--- src/rtl/shift_pkg.sv ---
// Shared encodings for the multi-cycle shift/rotate unit.
package shift_pkg;

  typedef enum logic [1:0] {
    OP_SLL = 2'b00,
    OP_SRL = 2'b01,
    OP_SRA = 2'b10,
    OP_ROR = 2'b11
  } op_t;

  typedef enum logic [1:0] {
    ST_IDLE  = 2'b00,
    ST_SHIFT = 2'b01,
    ST_DONE  = 2'b10
  } state_t;

endpackage

--- src/rtl/shift_step.sv ---
// Combinational single-step shifter: moves value by k bits (0..STEP) per op.
module shift_step
  import shift_pkg::*;
#(
  parameter int WIDTH = 32,
  parameter int STEP  = 1,
  parameter int K_W   = 6
) (
  input  logic [WIDTH-1:0] value,
  input  op_t              op,
  input  logic [K_W-1:0]   k,
  output logic [WIDTH-1:0] shifted
);

  // Unrolled chain of 1-bit stages; stage i is applied only when i < k.
  always_comb begin
    shifted = value;
    for (int i = 0; i < STEP; i++) begin
      if (i < int'(k)) begin
        case (op)
          OP_SLL:  shifted = {shifted[WIDTH-2:0], 1'b0};
          OP_SRL:  shifted = {1'b0, shifted[WIDTH-1:1]};
          OP_SRA:  shifted = {shifted[WIDTH-1], shifted[WIDTH-1:1]};
          default: shifted = {shifted[0], shifted[WIDTH-1:1]};
        endcase
      end
    end
  end

endmodule

--- src/rtl/seq_shifter.sv ---
// Multi-cycle shift/rotate unit: shifts STEP bits per clock under a start/done
// handshake, holding the final value in the result register until the next start.
module seq_shifter
  import shift_pkg::*;
#(
  parameter int WIDTH   = 32,
  parameter int SHAMT_W = 5,
  parameter int STEP    = 1
) (
  input  logic               clk,
  input  logic               rst_n,
  input  logic               start,
  input  logic [1:0]         op,
  input  logic [WIDTH-1:0]   data_in,
  input  logic [SHAMT_W-1:0] shamt,
  output logic               busy,
  output logic               done,
  output logic [WIDTH-1:0]   result
);

  // One extra bit so that STEP == WIDTH is representable.
  localparam int K_W = SHAMT_W + 1;
  localparam logic [K_W-1:0] STEP_K = K_W'(STEP);

  state_t             state_q, state_d;
  op_t                op_q, op_d;
  logic [WIDTH-1:0]   result_q, result_d;
  logic [SHAMT_W-1:0] rem_q, rem_d;
  logic               busy_q, busy_d;
  logic               done_q, done_d;

  logic [K_W-1:0]     rem_ext;
  logic [K_W-1:0]     k;
  logic [WIDTH-1:0]   stepped;

  assign rem_ext = {1'b0, rem_q};
  assign k       = (rem_ext < STEP_K) ? rem_ext : STEP_K;

  shift_step #(
    .WIDTH (WIDTH),
    .STEP  (STEP),
    .K_W   (K_W)
  ) u_step (
    .value   (result_q),
    .op      (op_q),
    .k       (k),
    .shifted (stepped)
  );

  always_comb begin
    state_d  = state_q;
    op_d     = op_q;
    result_d = result_q;
    rem_d    = rem_q;
    case (state_q)
      ST_IDLE, ST_DONE: begin
        if (start) begin
          result_d = data_in;
          rem_d    = shamt;
          op_d     = op_t'(op);
          state_d  = (shamt != '0) ? ST_SHIFT : ST_DONE;
        end else if (state_q == ST_DONE) begin
          state_d = ST_IDLE;
        end
      end
      ST_SHIFT: begin
        // k never exceeds rem, so the low bits carry the whole amount.
        result_d = stepped;
        rem_d    = rem_q - k[SHAMT_W-1:0];
        state_d  = (rem_d == '0) ? ST_DONE : ST_SHIFT;
      end
      default: state_d = ST_IDLE;
    endcase
    busy_d = (state_d == ST_SHIFT);
    done_d = (state_d == ST_DONE);
  end

  always_ff @(posedge clk or negedge rst_n) begin
    if (!rst_n) begin
      state_q  <= ST_IDLE;
      op_q     <= OP_SLL;
      result_q <= '0;
      rem_q    <= '0;
      busy_q   <= 1'b0;
      done_q   <= 1'b0;
    end else begin
      state_q  <= state_d;
      op_q     <= op_d;
      result_q <= result_d;
      rem_q    <= rem_d;
      busy_q   <= busy_d;
      done_q   <= done_d;
    end
  end

  assign busy   = busy_q;
  assign done   = done_q;
  assign result = result_q;

endmodule

--- config.mk ---
export PLATFORM = ihp-sg13g2
export DESIGN_NAME = seq_shifter
export DESIGN_NICKNAME = d
export VERILOG_FILES = /design/src/rtl/shift_pkg.sv /design/src/rtl/shift_step.sv /design/src/rtl/seq_shifter.sv
export SDC_FILE = /design/constraint.sdc
export NUM_CORES = 1
export LEC_CHECK = 0
export ABC_AREA = 1
export BUFFER_PORTS_ARGS = -buffer_cell sg13g2_buf_2
export CAP_MARGIN = 20
export CELL_PAD_IN_SITES_DETAIL_PLACEMENT = 1
export CELL_PAD_IN_SITES_GLOBAL_PLACEMENT = 2
export CORE_MARGIN = 24
export CORE_UTILIZATION = 29
export CTS_BUF_LIST = sg13g2_buf_16
export CTS_CLUSTER_SIZE = 6
export DETAILED_ROUTE_END_ITERATION = 6
export PLACE_DENSITY = 0.89
export SYNTH_ARGS = -nofsm -noshare
export SYNTH_HDL_FRONTEND = slang
export SYNTH_SLANG_ARGS = --single-unit
--- constraint.sdc ---
create_clock -name clk -period 0.9 [get_ports clk]
set_input_delay 0.27 -clock clk [delete_from_list [all_inputs] [get_ports clk]]
set_output_delay 0.27 -clock clk [all_outputs]
set_load 0.02 [all_outputs]
--- ihp-sg13g2_excerpts/config.mk ---
# From ihp-sg13g2/config.mk (excerpt)
# The design's config.mk overrides what is set with ?=.
export DONT_USE_CELLS += \
sg13g2_lgcp_1 \
sg13g2_sighold \
sg13g2_slgcp_1 \
sg13g2_dfrbp_2
export IO_PLACER_V ?= Metal2
export IO_PLACER_H ?= Metal3
export MIN_ROUTING_LAYER    ?= Metal2
export MAX_ROUTING_LAYER    ?= Metal5
--- ihp-sg13g2_excerpts/tech.lef ---
# From ihp-sg13g2/lef/sg13g2_tech.lef (excerpt)
LAYER Metal2
  TYPE ROUTING ;
  DIRECTION VERTICAL ;
  PITCH 0.48 ;
  WIDTH 0.20 ;
END Metal2
LAYER Metal3
  TYPE ROUTING ;
  DIRECTION HORIZONTAL ;
  PITCH 0.42 ;
  WIDTH 0.20 ;
END Metal3
LAYER Metal4
  TYPE ROUTING ;
  DIRECTION VERTICAL ;
  PITCH 0.48 ;
  WIDTH 0.20 ;
END Metal4
LAYER Metal5
  TYPE ROUTING ;
  DIRECTION HORIZONTAL ;
  PITCH 0.42 ;
  WIDTH 0.20 ;
END Metal5
# From ihp-sg13g2/lef/sg13g2_stdcell.lef (excerpt)
SITE CoreSite
  CLASS CORE ;
  SIZE 0.48 BY 3.78 ;
END CoreSite
--- ihp-sg13g2_excerpts/setRC.tcl ---
# From ihp-sg13g2/setRC.tcl (excerpt)
# Resistance in kohm and capacitance in pF, per um of wire. Final timing uses extracted values instead.
set_layer_rc -layer Metal2 -resistance 2.53519E-03 -capacitance 1.69121E-04
set_layer_rc -layer Metal3 -resistance 1.54329E-03 -capacitance 1.82832E-04
set_layer_rc -layer Metal4 -resistance 6.31424E-04 -capacitance 1.66454E-04
set_layer_rc -layer Metal5 -resistance 6.84051E-04 -capacitance 8.57431E-05
set_wire_rc -signal -resistance 2.07259E-03 -capacitance 1.73072E-04
set_wire_rc -clock -resistance 2.48603E-03 -capacitance 1.44812E-04
--- ihp-sg13g2_excerpts/cells.lib ---
/* An excerpt, not the whole library; the values are those that the flow read. It holds, for a
   selection of cell families, the type with the most total area after synthesis of the first run.
   It also covers part of the worst setup path after synthesis of the first run. Some of that path's
   arcs have their delay table, in full. The other tables are samples, cut to their first index
   points. Other cells, attributes and tables are omitted. */
/* ihp-sg13g2/lib/sg13g2_stdcell_typ_1p20V_25C.lib */
library (sg13g2_stdcell_typ_1p20V_25C) {
  delay_model : table_lookup;
  capacitive_load_unit (1,pf);
  leakage_power_unit : "1pW";
  time_unit : "1ns";
  voltage_unit : "1V";
  nom_temperature : 25;
  nom_voltage : 1.2;
  operating_conditions (sg13g2_stdcell_typ_1p20V_25C) {
    process : 1;
    temperature : 25;
    voltage : 1.2;
  }
  power_lut_template (POWER_7x7ds1) {
    variable_1 : input_transition_time;
    variable_2 : total_output_net_capacitance;
  }
  lu_table_template (TIMING_DELAY_7x7ds1) {
    variable_1 : input_net_transition;
    variable_2 : total_output_net_capacitance;
  }
  power_lut_template (passive_POWER_7x1ds1) {
    variable_1 : input_transition_time;
  }
  cell (sg13g2_a21oi_1) {
    area : 9.072;
    cell_leakage_power : 114.477;
    pin (Y) {
      direction : "output";
      function : "!((A1*A2)+B1)";
      max_capacitance : 0.3;
      internal_power () {
        related_pin : "B1";
        rise_power (POWER_7x7ds1) {
          index_1 ("0.0186, 0.0966, 0.174");
          index_2 ("0.001, 0.0234, 0.039");
          values ( \
            "0.00220478, 0.00264468, 0.0026041", \
            "0.00214634, 0.00240001, 0.00244723", \
            "0.00229774, 0.00232475, 0.00238325" \
          );
        }
      }
    }
    pin (A1) {
      direction : "input";
      capacitance : 0.00301392;
    }
    pin (A2) {
      direction : "input";
      capacitance : 0.00304949;
    }
    pin (B1) {
      direction : "input";
      capacitance : 0.00287829;
    }
  }
  cell (sg13g2_buf_8) {
    area : 23.5872;
    pin (X) {
      direction : "output";
      function : "A";
      max_capacitance : 2.4;
      timing () {
        related_pin : "A";
        timing_sense : positive_unate;
        timing_type : combinational;
        cell_fall (TIMING_DELAY_7x7ds1) {
          index_1 ("0.0186, 0.0966, 0.174, 0.3294, 0.6408, 1.263, 2.5074");
          index_2 ("0.001, 0.1872, 0.312, 0.5184, 0.864, 1.44, 2.4");
          values ( \
            "0.0630408, 0.128584, 0.164302, 0.222447, 0.319423, 0.480942, 0.749679", \
            "0.100198, 0.166951, 0.202729, 0.260967, 0.357986, 0.519298, 0.787991", \
            "0.124937, 0.193854, 0.229647, 0.287936, 0.384826, 0.546217, 0.814808", \
            "0.160674, 0.234479, 0.270332, 0.328381, 0.425315, 0.58644, 0.855168", \
            "0.209615, 0.292884, 0.329405, 0.386781, 0.483137, 0.643491, 0.912004", \
            "0.270826, 0.368124, 0.405768, 0.465241, 0.5607, 0.720198, 0.98756", \
            "0.347584, 0.465706, 0.509064, 0.569767, 0.666411, 0.82741, 1.09411" \
          );
        }
      }
    }
    pin (A) {
      direction : "input";
      capacitance : 0.00856578;
    }
  }
  cell (sg13g2_dfrbpq_1) {
    area : 48.9888;
    cell_leakage_power : 510.516;
    pin (Q) {
      direction : "output";
      function : "IQ";
      max_capacitance : 0.3;
    }
    pin (CLK) {
      direction : "input";
      capacitance : 0.00276968;
      internal_power () {
        rise_power (passive_POWER_7x1ds1) {
          index_1 ("0.0186, 0.0966, 0.174");
          values ( \
            "0.0110468, 0.0106605, 0.0106869" \
          );
        }
      }
    }
    pin (D) {
      direction : "input";
      capacitance : 0.00141962;
    }
    pin (RESET_B) {
      direction : "input";
      capacitance : 0.00508666;
    }
    ff (IQ,IQN) {
      clear : "RESET_B'";
      clocked_on : "CLK";
      next_state : "D";
    }
  }
  cell (sg13g2_inv_1) {
    area : 5.4432;
    cell_leakage_power : 63.0032;
    pin (Y) {
      direction : "output";
      function : "!(A)";
      max_capacitance : 0.3;
    }
    pin (A) {
      direction : "input";
      capacitance : 0.00286745;
    }
  }
  cell (sg13g2_nand2_1) {
    area : 7.2576;
    cell_leakage_power : 81.2456;
    pin (Y) {
      direction : "output";
      function : "!(A*B)";
      max_capacitance : 0.3;
    }
    pin (A) {
      direction : "input";
      capacitance : 0.00288593;
    }
    pin (B) {
      direction : "input";
      capacitance : 0.00297812;
    }
  }
  cell (sg13g2_nand2_2) {
    area : 10.8864;
    pin (Y) {
      direction : "output";
      function : "!(A*B)";
      max_capacitance : 0.6;
      timing () {
        related_pin : "A";
        timing_sense : negative_unate;
        timing_type : combinational;
        cell_rise (TIMING_DELAY_7x7ds1) {
          index_1 ("0.0186, 0.0966, 0.174, 0.3294, 0.6408, 1.263, 2.5074");
          index_2 ("0.001, 0.0468, 0.078, 0.1296, 0.216, 0.36, 0.6");
          values ( \
            "0.0204448, 0.0866931, 0.130066, 0.201709, 0.321519, 0.521535, 0.854174", \
            "0.0389719, 0.129352, 0.17423, 0.246253, 0.366263, 0.566894, 0.898911", \
            "0.0479238, 0.162963, 0.213153, 0.287989, 0.408361, 0.608127, 0.94122", \
            "0.0586559, 0.215349, 0.278572, 0.365618, 0.493871, 0.696396, 1.0294", \
            "0.0700427, 0.290943, 0.376267, 0.490198, 0.644725, 0.866484, 1.20814", \
            "0.0791267, 0.387389, 0.510154, 0.665455, 0.870482, 1.14542, 1.53377", \
            "0.0791996, 0.503868, 0.678895, 0.90381, 1.19155, 1.56492, 2.05927" \
          );
        }
      }
    }
    pin (A) {
      direction : "input";
      capacitance : 0.00559162;
    }
    pin (B) {
      direction : "input";
      capacitance : 0.00571313;
    }
  }
  cell (sg13g2_nor2_1) {
    area : 7.2576;
    cell_leakage_power : 82.9235;
    pin (Y) {
      direction : "output";
      function : "!(A+B)";
      max_capacitance : 0.3;
    }
    pin (A) {
      direction : "input";
      capacitance : 0.00304068;
    }
    pin (B) {
      direction : "input";
      capacitance : 0.00291906;
    }
  }
}
; ---- The excerpt's cells in the synthesized netlist of the first run
[synth_cells_by_type]
columns = cell_type, n, area_um2
row1 = dfrbpq_1, 41, 2008.5
row2 = a21oi_1, 65, 589.7
row3 = nand2_1, 45, 326.6
row4 = nor2_1, 37, 268.5
row5 = inv_1, 39, 212.3
row6 = buf_8, 4, 94.3
row7 = nand2_2, 2, 21.8
row8 = other types (15), 79, 782.6
row9 = all cells, 312, 4304.4

; ---- Slew, load and delay along the worst setup path after synthesis of the first run
; Ideal clock, no wire load.
[synth_launch]
path_type = register to register
launch_clk_at_ns = 0.0000
[synth_arcs]
columns = cell_type, pins, edge_in_out, in_slew_ns, load_pF, arc_delay_ns, out_arrival_ns
row1 = dfrbpq_1, CLK->Q, rise->rise, 0.0000, 0.0258, 0.2190, 0.2190
row2 = inv_2, A->Y, rise->fall, 0.1126, 0.0110, 0.0552, 0.2743
row3 = nand2_2, A->Y, fall->rise, 0.0386, 0.0235, 0.0608, 0.3351
row4 = inv_2, A->Y, rise->fall, 0.0601, 0.0176, 0.0515, 0.3866
row5 = nor2_1, B->Y, fall->rise, 0.0394, 0.0147, 0.1246, 0.5112
row6 = a21oi_2, B1->Y, rise->fall, 0.1394, 0.0084, 0.0604, 0.5716
row7 = buf_8, A->X, fall->fall, 0.0528, 0.0416, 0.0937, 0.6653
row8 = buf_8, A->X, fall->fall, 0.0320, 0.0284, 0.0791, 0.7444
row9 = nor2_1, B->Y, fall->rise, 0.0266, 0.0030, 0.0494, 0.7939
row10 = a21oi_1, B1->Y, rise->fall, 0.0512, 0.0014, 0.0326, 0.8264
[synth_path_end]
t_arrival_ns = 0.8264
required_time_ns = 0.7754
slack_ns = -0.0510

==> run_results.csv, run 1 <==
group,metric,value,unit
global_route,grt_usage,5.802,%
power,p_per_area,2039,nW/um2
synth,synthDistinctLibCells,22,
synth,syn_area_per_cell,13.80,um2
floorplanning,die_w,169.8,um
route,post-route-drc-count,0,
floorplanning,dieArea,28850,um2
sta,whs,0.2901,ns
synth,yosysSeqAreaShare,46.66,%
clock_tree,holdBufCountCts,0,
synth,synth_most_common_cell,"a21oi_1",
global_route,overflow,0,
clock_tree,clkTransAtPathRegs,0.02,ns
floorplanning,row_count,31,
power,seq_power_share,33.1,%
sta,layout_min_cycle_time,1.012,ns
synth,synth-seq-cells,41,
power,power,13.05,mW
placement,hpwl,9700,um
status,status,"finished with violations",
route,routed.top_layer,"Metal4",
synth,synth_top_cell_area_share,46.66,%
worst_setup_path,start_kind,"flop",
global_route,grt_start_max_net_pins,9,
clock_tree,cts_tree,"built",
synth,yosys-top-cells-count,"65 x a21oi_1, 45 x nand2_1, 41 x dfrbpq_1",
synth,yosysWarnings,1,
worst_setup_path,cp.required,0.93,ns
sta,skew,0.001501,ns
global_route,grt_pass1_wl,18590,um
power,pwr-share-comb,50.6,%
global_route,first_global_vias,2687,
clock_tree,cts_root_buf,"buf_16",
synth,synth.cell_area,4306,um2
sta,slew_headroom,91.24,%
sta,fin_setup_tns,-2.392,ns
sta,drv_slew,0,
finish,multi_input_area,1990,um2
route,wl_metal3,5262,um
sta,finalCritPeriodShare,112.4,%
worst_setup_path,worst-path-max-fanout,8,
placement,globalplace.congestion,0.5205,
worst_setup_path,critical_path_class,"reg -> reg",
worst_setup_path,cpMaxStageDelayCell,"dfrbpq_2",
sta,fmax,0.9882,GHz
floorplanning,coreArea,14230,um2
route,route.metal4.wl,96,um
sta,drv_fanout,0,
floorplanning,nWellTaps,0,
finish,drive_above_1_share,38.02,%
status,violations,"setup timing",
placement,place_ws,-0.1621,ns
worst_hold_path,hp-class,"in -> reg",
route,drt_wl_total,12290,um
flow_run,drv_cap,0,
floorplanning,start_util,30.26,%
floorplanning,io_pins,76,
route,drt-pass1-iter-count,4,
power,p_leak,493.0,nW
power,clkPwrFrac,16.2,%
floorplanning,die_h,169.8,um
finish,antenna_cells,0,
synth,ys_top_cells_by_area,"dfrbpq_1 47%, a21oi_1 14%, a22oi_1 7.8%",
synth,syn_inst,312,
power,netSwitchingPower,4.587,mW
power,internal_power,8.465,mW
worst_setup_path,path_buf_inv,3,
route,drtAntennaViolNets,0,
route,wl_metal2,6929,um
synth,yosysTopAreaCell,"dfrbpq_1",
route,num_vias,2531,
clock_tree,numClockSinks,41,
clock_tree,tritoncts.num_buffers,9,
clock_tree,clockBufferDepth,2,
synth,syn_nets,354,
worst_setup_path,cp.arrival,1.04,ns
finish,syn2layout_area_growth,48.71,%
clock_tree,h-tree-depth,3,
synth,synth-main-ff-cell,"dfrbpq_1",
route,drtIter0Drc,106,
finish,final_nets,492,
sta,setup_viol,33,
worst_setup_path,cp_cell_sequence,"inv_4 -> nor2_2 -> nor2_2 -> a21oi_2 -> buf_8 -> buf_16 -> nor2_2 -> a21oi_1",
sta,final_hold_viol_count,0,
power,ir_drop,28380,uV
finish,ff_latch_area,2010,um2
worst_setup_path,cp_top_family,"simple AND/OR/NAND/NOR gates",
sta,worst_slack,-0.1120,ns
sta,worst_slew_pin_slew,0.2196,ns
worst_setup_path,cp-end-kind,"flop",
worst_setup_path,critical-path-max-stage-delay,0.19,ns
placement,port_buffers,75,
worst_setup_path,worst_path_most_repeated_cell,"nor2_2",
power,swShare,35.15,%
route,routedWlPerCell,27.01,um
route,avgViaCountPerCell,5.563,
global_route,antenna_found_initial,0,
clock_tree,clock_latency,0.16,ns
sta,rsz0062_at_grt,"true",
finish,fillers,1039,
[placed cells by master, fill, tap and decap left out, types with 2 or more instances in the layout]
| cell type | instances |
|---|---|
| buf_2 | 86 |
| a21oi_1 | 53 |
| inv_1 | 45 |
| nand2_1 | 44 |
| dfrbpq_1 | 40 |
| a22oi_1 | 31 |
| buf_1 | 31 |
| nor2_2 | 27 |
| buf_8 | 19 |
| a21oi_2 | 13 |
| nor2_1 | 12 |
| buf_16 | 12 |
| nand3_1 | 8 |
| buf_4 | 8 |
| o21ai_1 | 7 |
| inv_4 | 4 |
| nand2b_1 | 4 |
| nand2_2 | 3 |
| nor3_1 | 2 |
[layout make-up]
class | count | share of cell area [%]
Sequential cell | 41 | 31.40
Multi-Input combinational cell | 209 | 31.09
Timing Repair Buffer | 147 | 26.64
Clock buffer | 9 | 6.376
Inverter | 42 | 3.910
Clock inverter | 7 | 0.5951
[kinds of logic (layout without fill, tap and decap cells)]
group | Yosys count | count (layout) | share of synthesized area [%]
muxes | 1 | 1 | 0.4215
AOI/OAI and AO/OA | 105 | 105 | 23.62
and+or+nand+nor | 103 | 103 | 18.46
DFF | 41 | 41 | 46.66
buffers and inverters | 62 | 205 | 10.83
[state kept, by name (all words and copies together), names as in the netlist]
register	cells
done	1
op_q	2
rem_q	5
result	32
state_q	1
[final timing paths]
path	start	to	depth (start not counted)	slack, ns
min in group asynchronous	rst_n	op_q[0]	2	0.39
max in group asynchronous	rst_n	result[24]	3	0.30
min reg2reg	result[8]	result[8]	2	0.31
min	shamt[4]	rem_q[4]	3	0.29
max	state_q[0]	result[21]	8	-0.11
max reg2reg	state_q[0]	result[21]	8	-0.11
[worst register-to-register path, stage delays in order, from the launching register on]
cell,delay [ns]
dfrbpq_2,0.19
inv_4,0.03
nor2_2,0.13
nor2_2,0.08
a21oi_2,0.11
buf_8,0.13
buf_16,0.08
nor2_2,0.03
a21oi_1,0.09
[metrics by stage]
| stage | area (um2) | util [%] | cells |
|---|---|---|---|
| 2_1_floorplan | 4318 | - | 312 |
| 3_3_place_gp | 5565 | 39.10 | 435 |
| 3_5_place_dp | 5565 | 39.10 | 435 |
| 4_1_cts | 6225 | 43.75 | 454 |
| 5_1_grt | 6403 | 45.00 | 455 |
| 6_report | 6403 | 45.00 | 455 |
[routing by layer]
layer | global-route usage (%) | vias up
Metal1 | - | 1357
Metal2 | 15.24 | 1156
Metal3 | 8.705 | 18
Metal4 | 0 | 0
Metal5 | 0 | -
[power groups by stage]
stage          combinational, mW  sequential, mW  clock [mW]
2_1_floorplan               2.89            4.62           0
3_3_place_gp                5.47            4.26           0
3_5_place_dp                5.62            4.30           0
4_1_cts                     6.18            4.31        2.16
5_1_grt                     7.26            4.43        2.24
6_report                    6.61            4.33        2.12
[timing repair]
action / CTS / global route
cloned: 0 / 0
pin swaps: 3 / 7
gates resized for setup: 31 / 30
setup buffers: 3 / 3
endpoints found under the setup margin: 35 / 38
No activity file was read; power rests on OpenSTA's default activity.
==> inputs of run 2 (changes only) <==
==> constraint.sdc (replaced) <==
create_clock -name clk -period 0.9 [get_ports clk]
set_input_delay 0.09 -clock clk [delete_from_list [all_inputs] [get_ports clk]]
set_output_delay 0.09 -clock clk [all_outputs]
set_load 0.02 [all_outputs]
==> run 2 against run 1 <==
Effect of this change: the run still ends with setup timing unresolved; clock skew up 0.0013 ns; global-route usage barely moved; via count fell by 2.4%; first-iteration DRC count fell by 4.7%; critical path type unchanged; critical endpoint is now result[29].
==> run_results.csv, run 2 (synthesis results as in run 1) <==
group,metric,value,unit
route,num_vias,2470,
sta,fmax,0.9933,GHz
worst_setup_path,cp_cell_sequence,"inv_4 -> nor2_2 -> inv_4 -> nor2_2 -> a21oi_2 -> buf_8 -> buf_8 -> nor2_2 -> a21oi_1",
sta,finalCritPeriodShare,111.9,%
finish,ff_latch_area,2010,um2
route,drt-pass1-iter-count,4,
finish,layout_common_cells,"85 x buf_2, 50 x a21oi_1, 44 x nand2_1, 44 x inv_1, 40 x dfrbpq_1",
sta,drv_slew,0,
worst_setup_path,cp_top_family,"buffers and inverters",
worst_setup_path,regToRegSetupSlack,-0.11,ns
worst_setup_path,cp-end-kind,"flop",
finish,antenna_cells,0,
route,drt_wl_total,12040,um
finish,fillers,1014,
floorplanning,io_pins,76,
clock_tree,clockBufferDepth,2,
worst_setup_path,start_kind,"flop",
route,drtAntennaViolNets,0,
route,avgViaCountPerCell,5.489,
finish,syn2layout_area_growth,49.30,%
placement,place_ws,-0.3742,ns
global_route,grt_pass1_wl,18730,um
route,post-route-drc-count,0,
global_route,antenna_found_initial,0,
worst_setup_path,worst_path_most_repeated_cell,"nor2_2",
power,ir_drop,25320,uV
sta,skew,0.002764,ns
global_route,grt_start_max_net_pins,9,
floorplanning,dieArea,28850,um2
power,p_per_area,2064,nW/um2
sta,layout_min_cycle_time,1.007,ns
sta,worst_slack,-0.1068,ns
placement,port_buffers,75,
floorplanning,start_util,30.26,%
route,routedWlPerCell,26.76,um
global_route,first_global_vias,2743,
worst_hold_path,hp-start,"op[0]",
placement,place_inst,428,
worst_setup_path,rr_endpoint,"result[29]",
floorplanning,row_count,31,
flow_run,drv_cap,0,
clock_tree,h-tree-depth,3,
global_route,grt_usage,5.806,%
clock_tree,tritoncts.num_buffers,9,
finish,largest_register_ffs,32,
finish,final_common_cell,"buf_2",
sta,drv_fanout,0,
clock_tree,holdBufCountCts,0,
clock_tree,clkTransAtPathRegs,0.02,ns
placement,globalplace.congestion,0.5251,
route,drtIter0Drc,101,
sta,final_hold_viol_count,0,
clock_tree,cts_root_buf,"buf_16",
worst_setup_path,rr_startpoint,"state_q[0]",
power,p_leak,495.3,nW
sta,setup_viol,32,
floorplanning,die_h,169.8,um
worst_setup_path,cp.required,0.94,ns
clock_tree,cts_tree,"built",
power,power,13.27,mW
finish,final_nets,487,
worst_hold_path,hp-class,"in -> reg",
worst_setup_path,cpMaxStageDelayCell,"dfrbpq_2",
worst_setup_path,worst-path-max-fanout,8,
status,status,"finished with violations",
worst_hold_path,min_delay_path_depth,3,
global_route,overflow,0,
floorplanning,nWellTaps,0,
worst_setup_path,cp.arrival,1.05,ns
worst_setup_path,worstRegToRegCells,9,
clock_tree,clock_latency,0.16,ns
finish,fin_cells,450,
finish,multi_input_area,2029,um2
sta,worst_slew_pin_slew,0.2657,ns
worst_setup_path,path_buf_inv,4,
status,violations,"setup timing",
clock_tree,numClockSinks,41,
floorplanning,coreArea,14230,um2
worst_setup_path,critical-path-max-stage-delay,0.19,ns
worst_hold_path,hold_end,"op_q[0]",
sta,rsz0062_at_grt,"true",
floorplanning,die_w,169.8,um
placement,hpwl,9382,um
worst_setup_path,critical_path_class,"reg -> reg",
worst_setup_path,crit_cells,9,
finish,drive_above_1_share,40.44,%
sta,slew_headroom,89.40,%
run 2: cell types whose count changed in the layout (fill, tap and decap cells not counted), moves of 2 or more:
cell,delta
nor2_2,+6
inv_2,+3
inv_4,-2
buf_1,-4
a21oi_1,-3
a21oi_2,+3
nor2_1,-6
run 2: metal layers:
layer	vias to the layer above	global-route usage, %	wire length [um]
Metal2	1113	14.88	6936
Metal3	10	8.996	5073
Metal4	0	0	34
Metal1	1347	-	-
Metal5	-	0	0
run 2: per-stage QoR:
| step | hold slack (ns) | setup TNS (ns) | instance area (um2) | util, % |
|---|---|---|---|---|
| final | 0.1086 | -2.560 | 6428 | 45.17 |
| after global routing | 0.1127 | -4.741 | 6428 | 45.17 |
| after CTS | 0.09669 | -1.917 | 6287 | 44.18 |
| after detailed placement | 0.2752 | -3.765 | 5458 | 38.35 |
| after global placement | 0.2727 | -0.8393 | 5443 | 38.25 |
| after floorplan | 0.1870 | -0.5379 | 4315 | - |
run 2: layout make-up:
class / count / area share [%]
Multi-Input combinational cell: 209 / 31.56
Sequential cell: 41 / 31.27
Timing Repair Buffer: 142 / 26.42
Clock buffer: 9 / 6.351
Inverter: 42 / 3.810
Clock inverter: 7 / 0.5927
run 2: how the worst max path moves through the flow:
stage / from / to / slack, ns
3_5_place_dp: state_q[0] / result[29] / -0.37
3_3_place_gp: state_q[0] / result[16] / -0.06
4_1_cts: state_q[0] / result[29] / -0.07
6_report: state_q[0] / result[29] / -0.11
2_1_floorplan: state_q[0] / result[1] / -0.02
5_1_grt: state_q[0] / result[11] / -0.17
run 2: worst min-delay path, stage by stage:
cell	delay, ns
buf_2	0.05
nor2_1	0.03
a21oi_1	0.03
run 2: timing repair:
action | in CTS | in global routing
setup buffers | 6 | 1
endpoints found under the setup margin | 35 | 37
pin swaps | 5 | 6
gates resized for setup | 58 | 19
hold endpoints to repair | 0 | 0
run 2: where the power goes:
part	internal, mW	switching (mW)	total [mW]
logic	3.32	3.51	6.83
registers	3.85	0.484	4.33
clock network	1.47	0.627	2.10
total	8.65	4.62	13.3
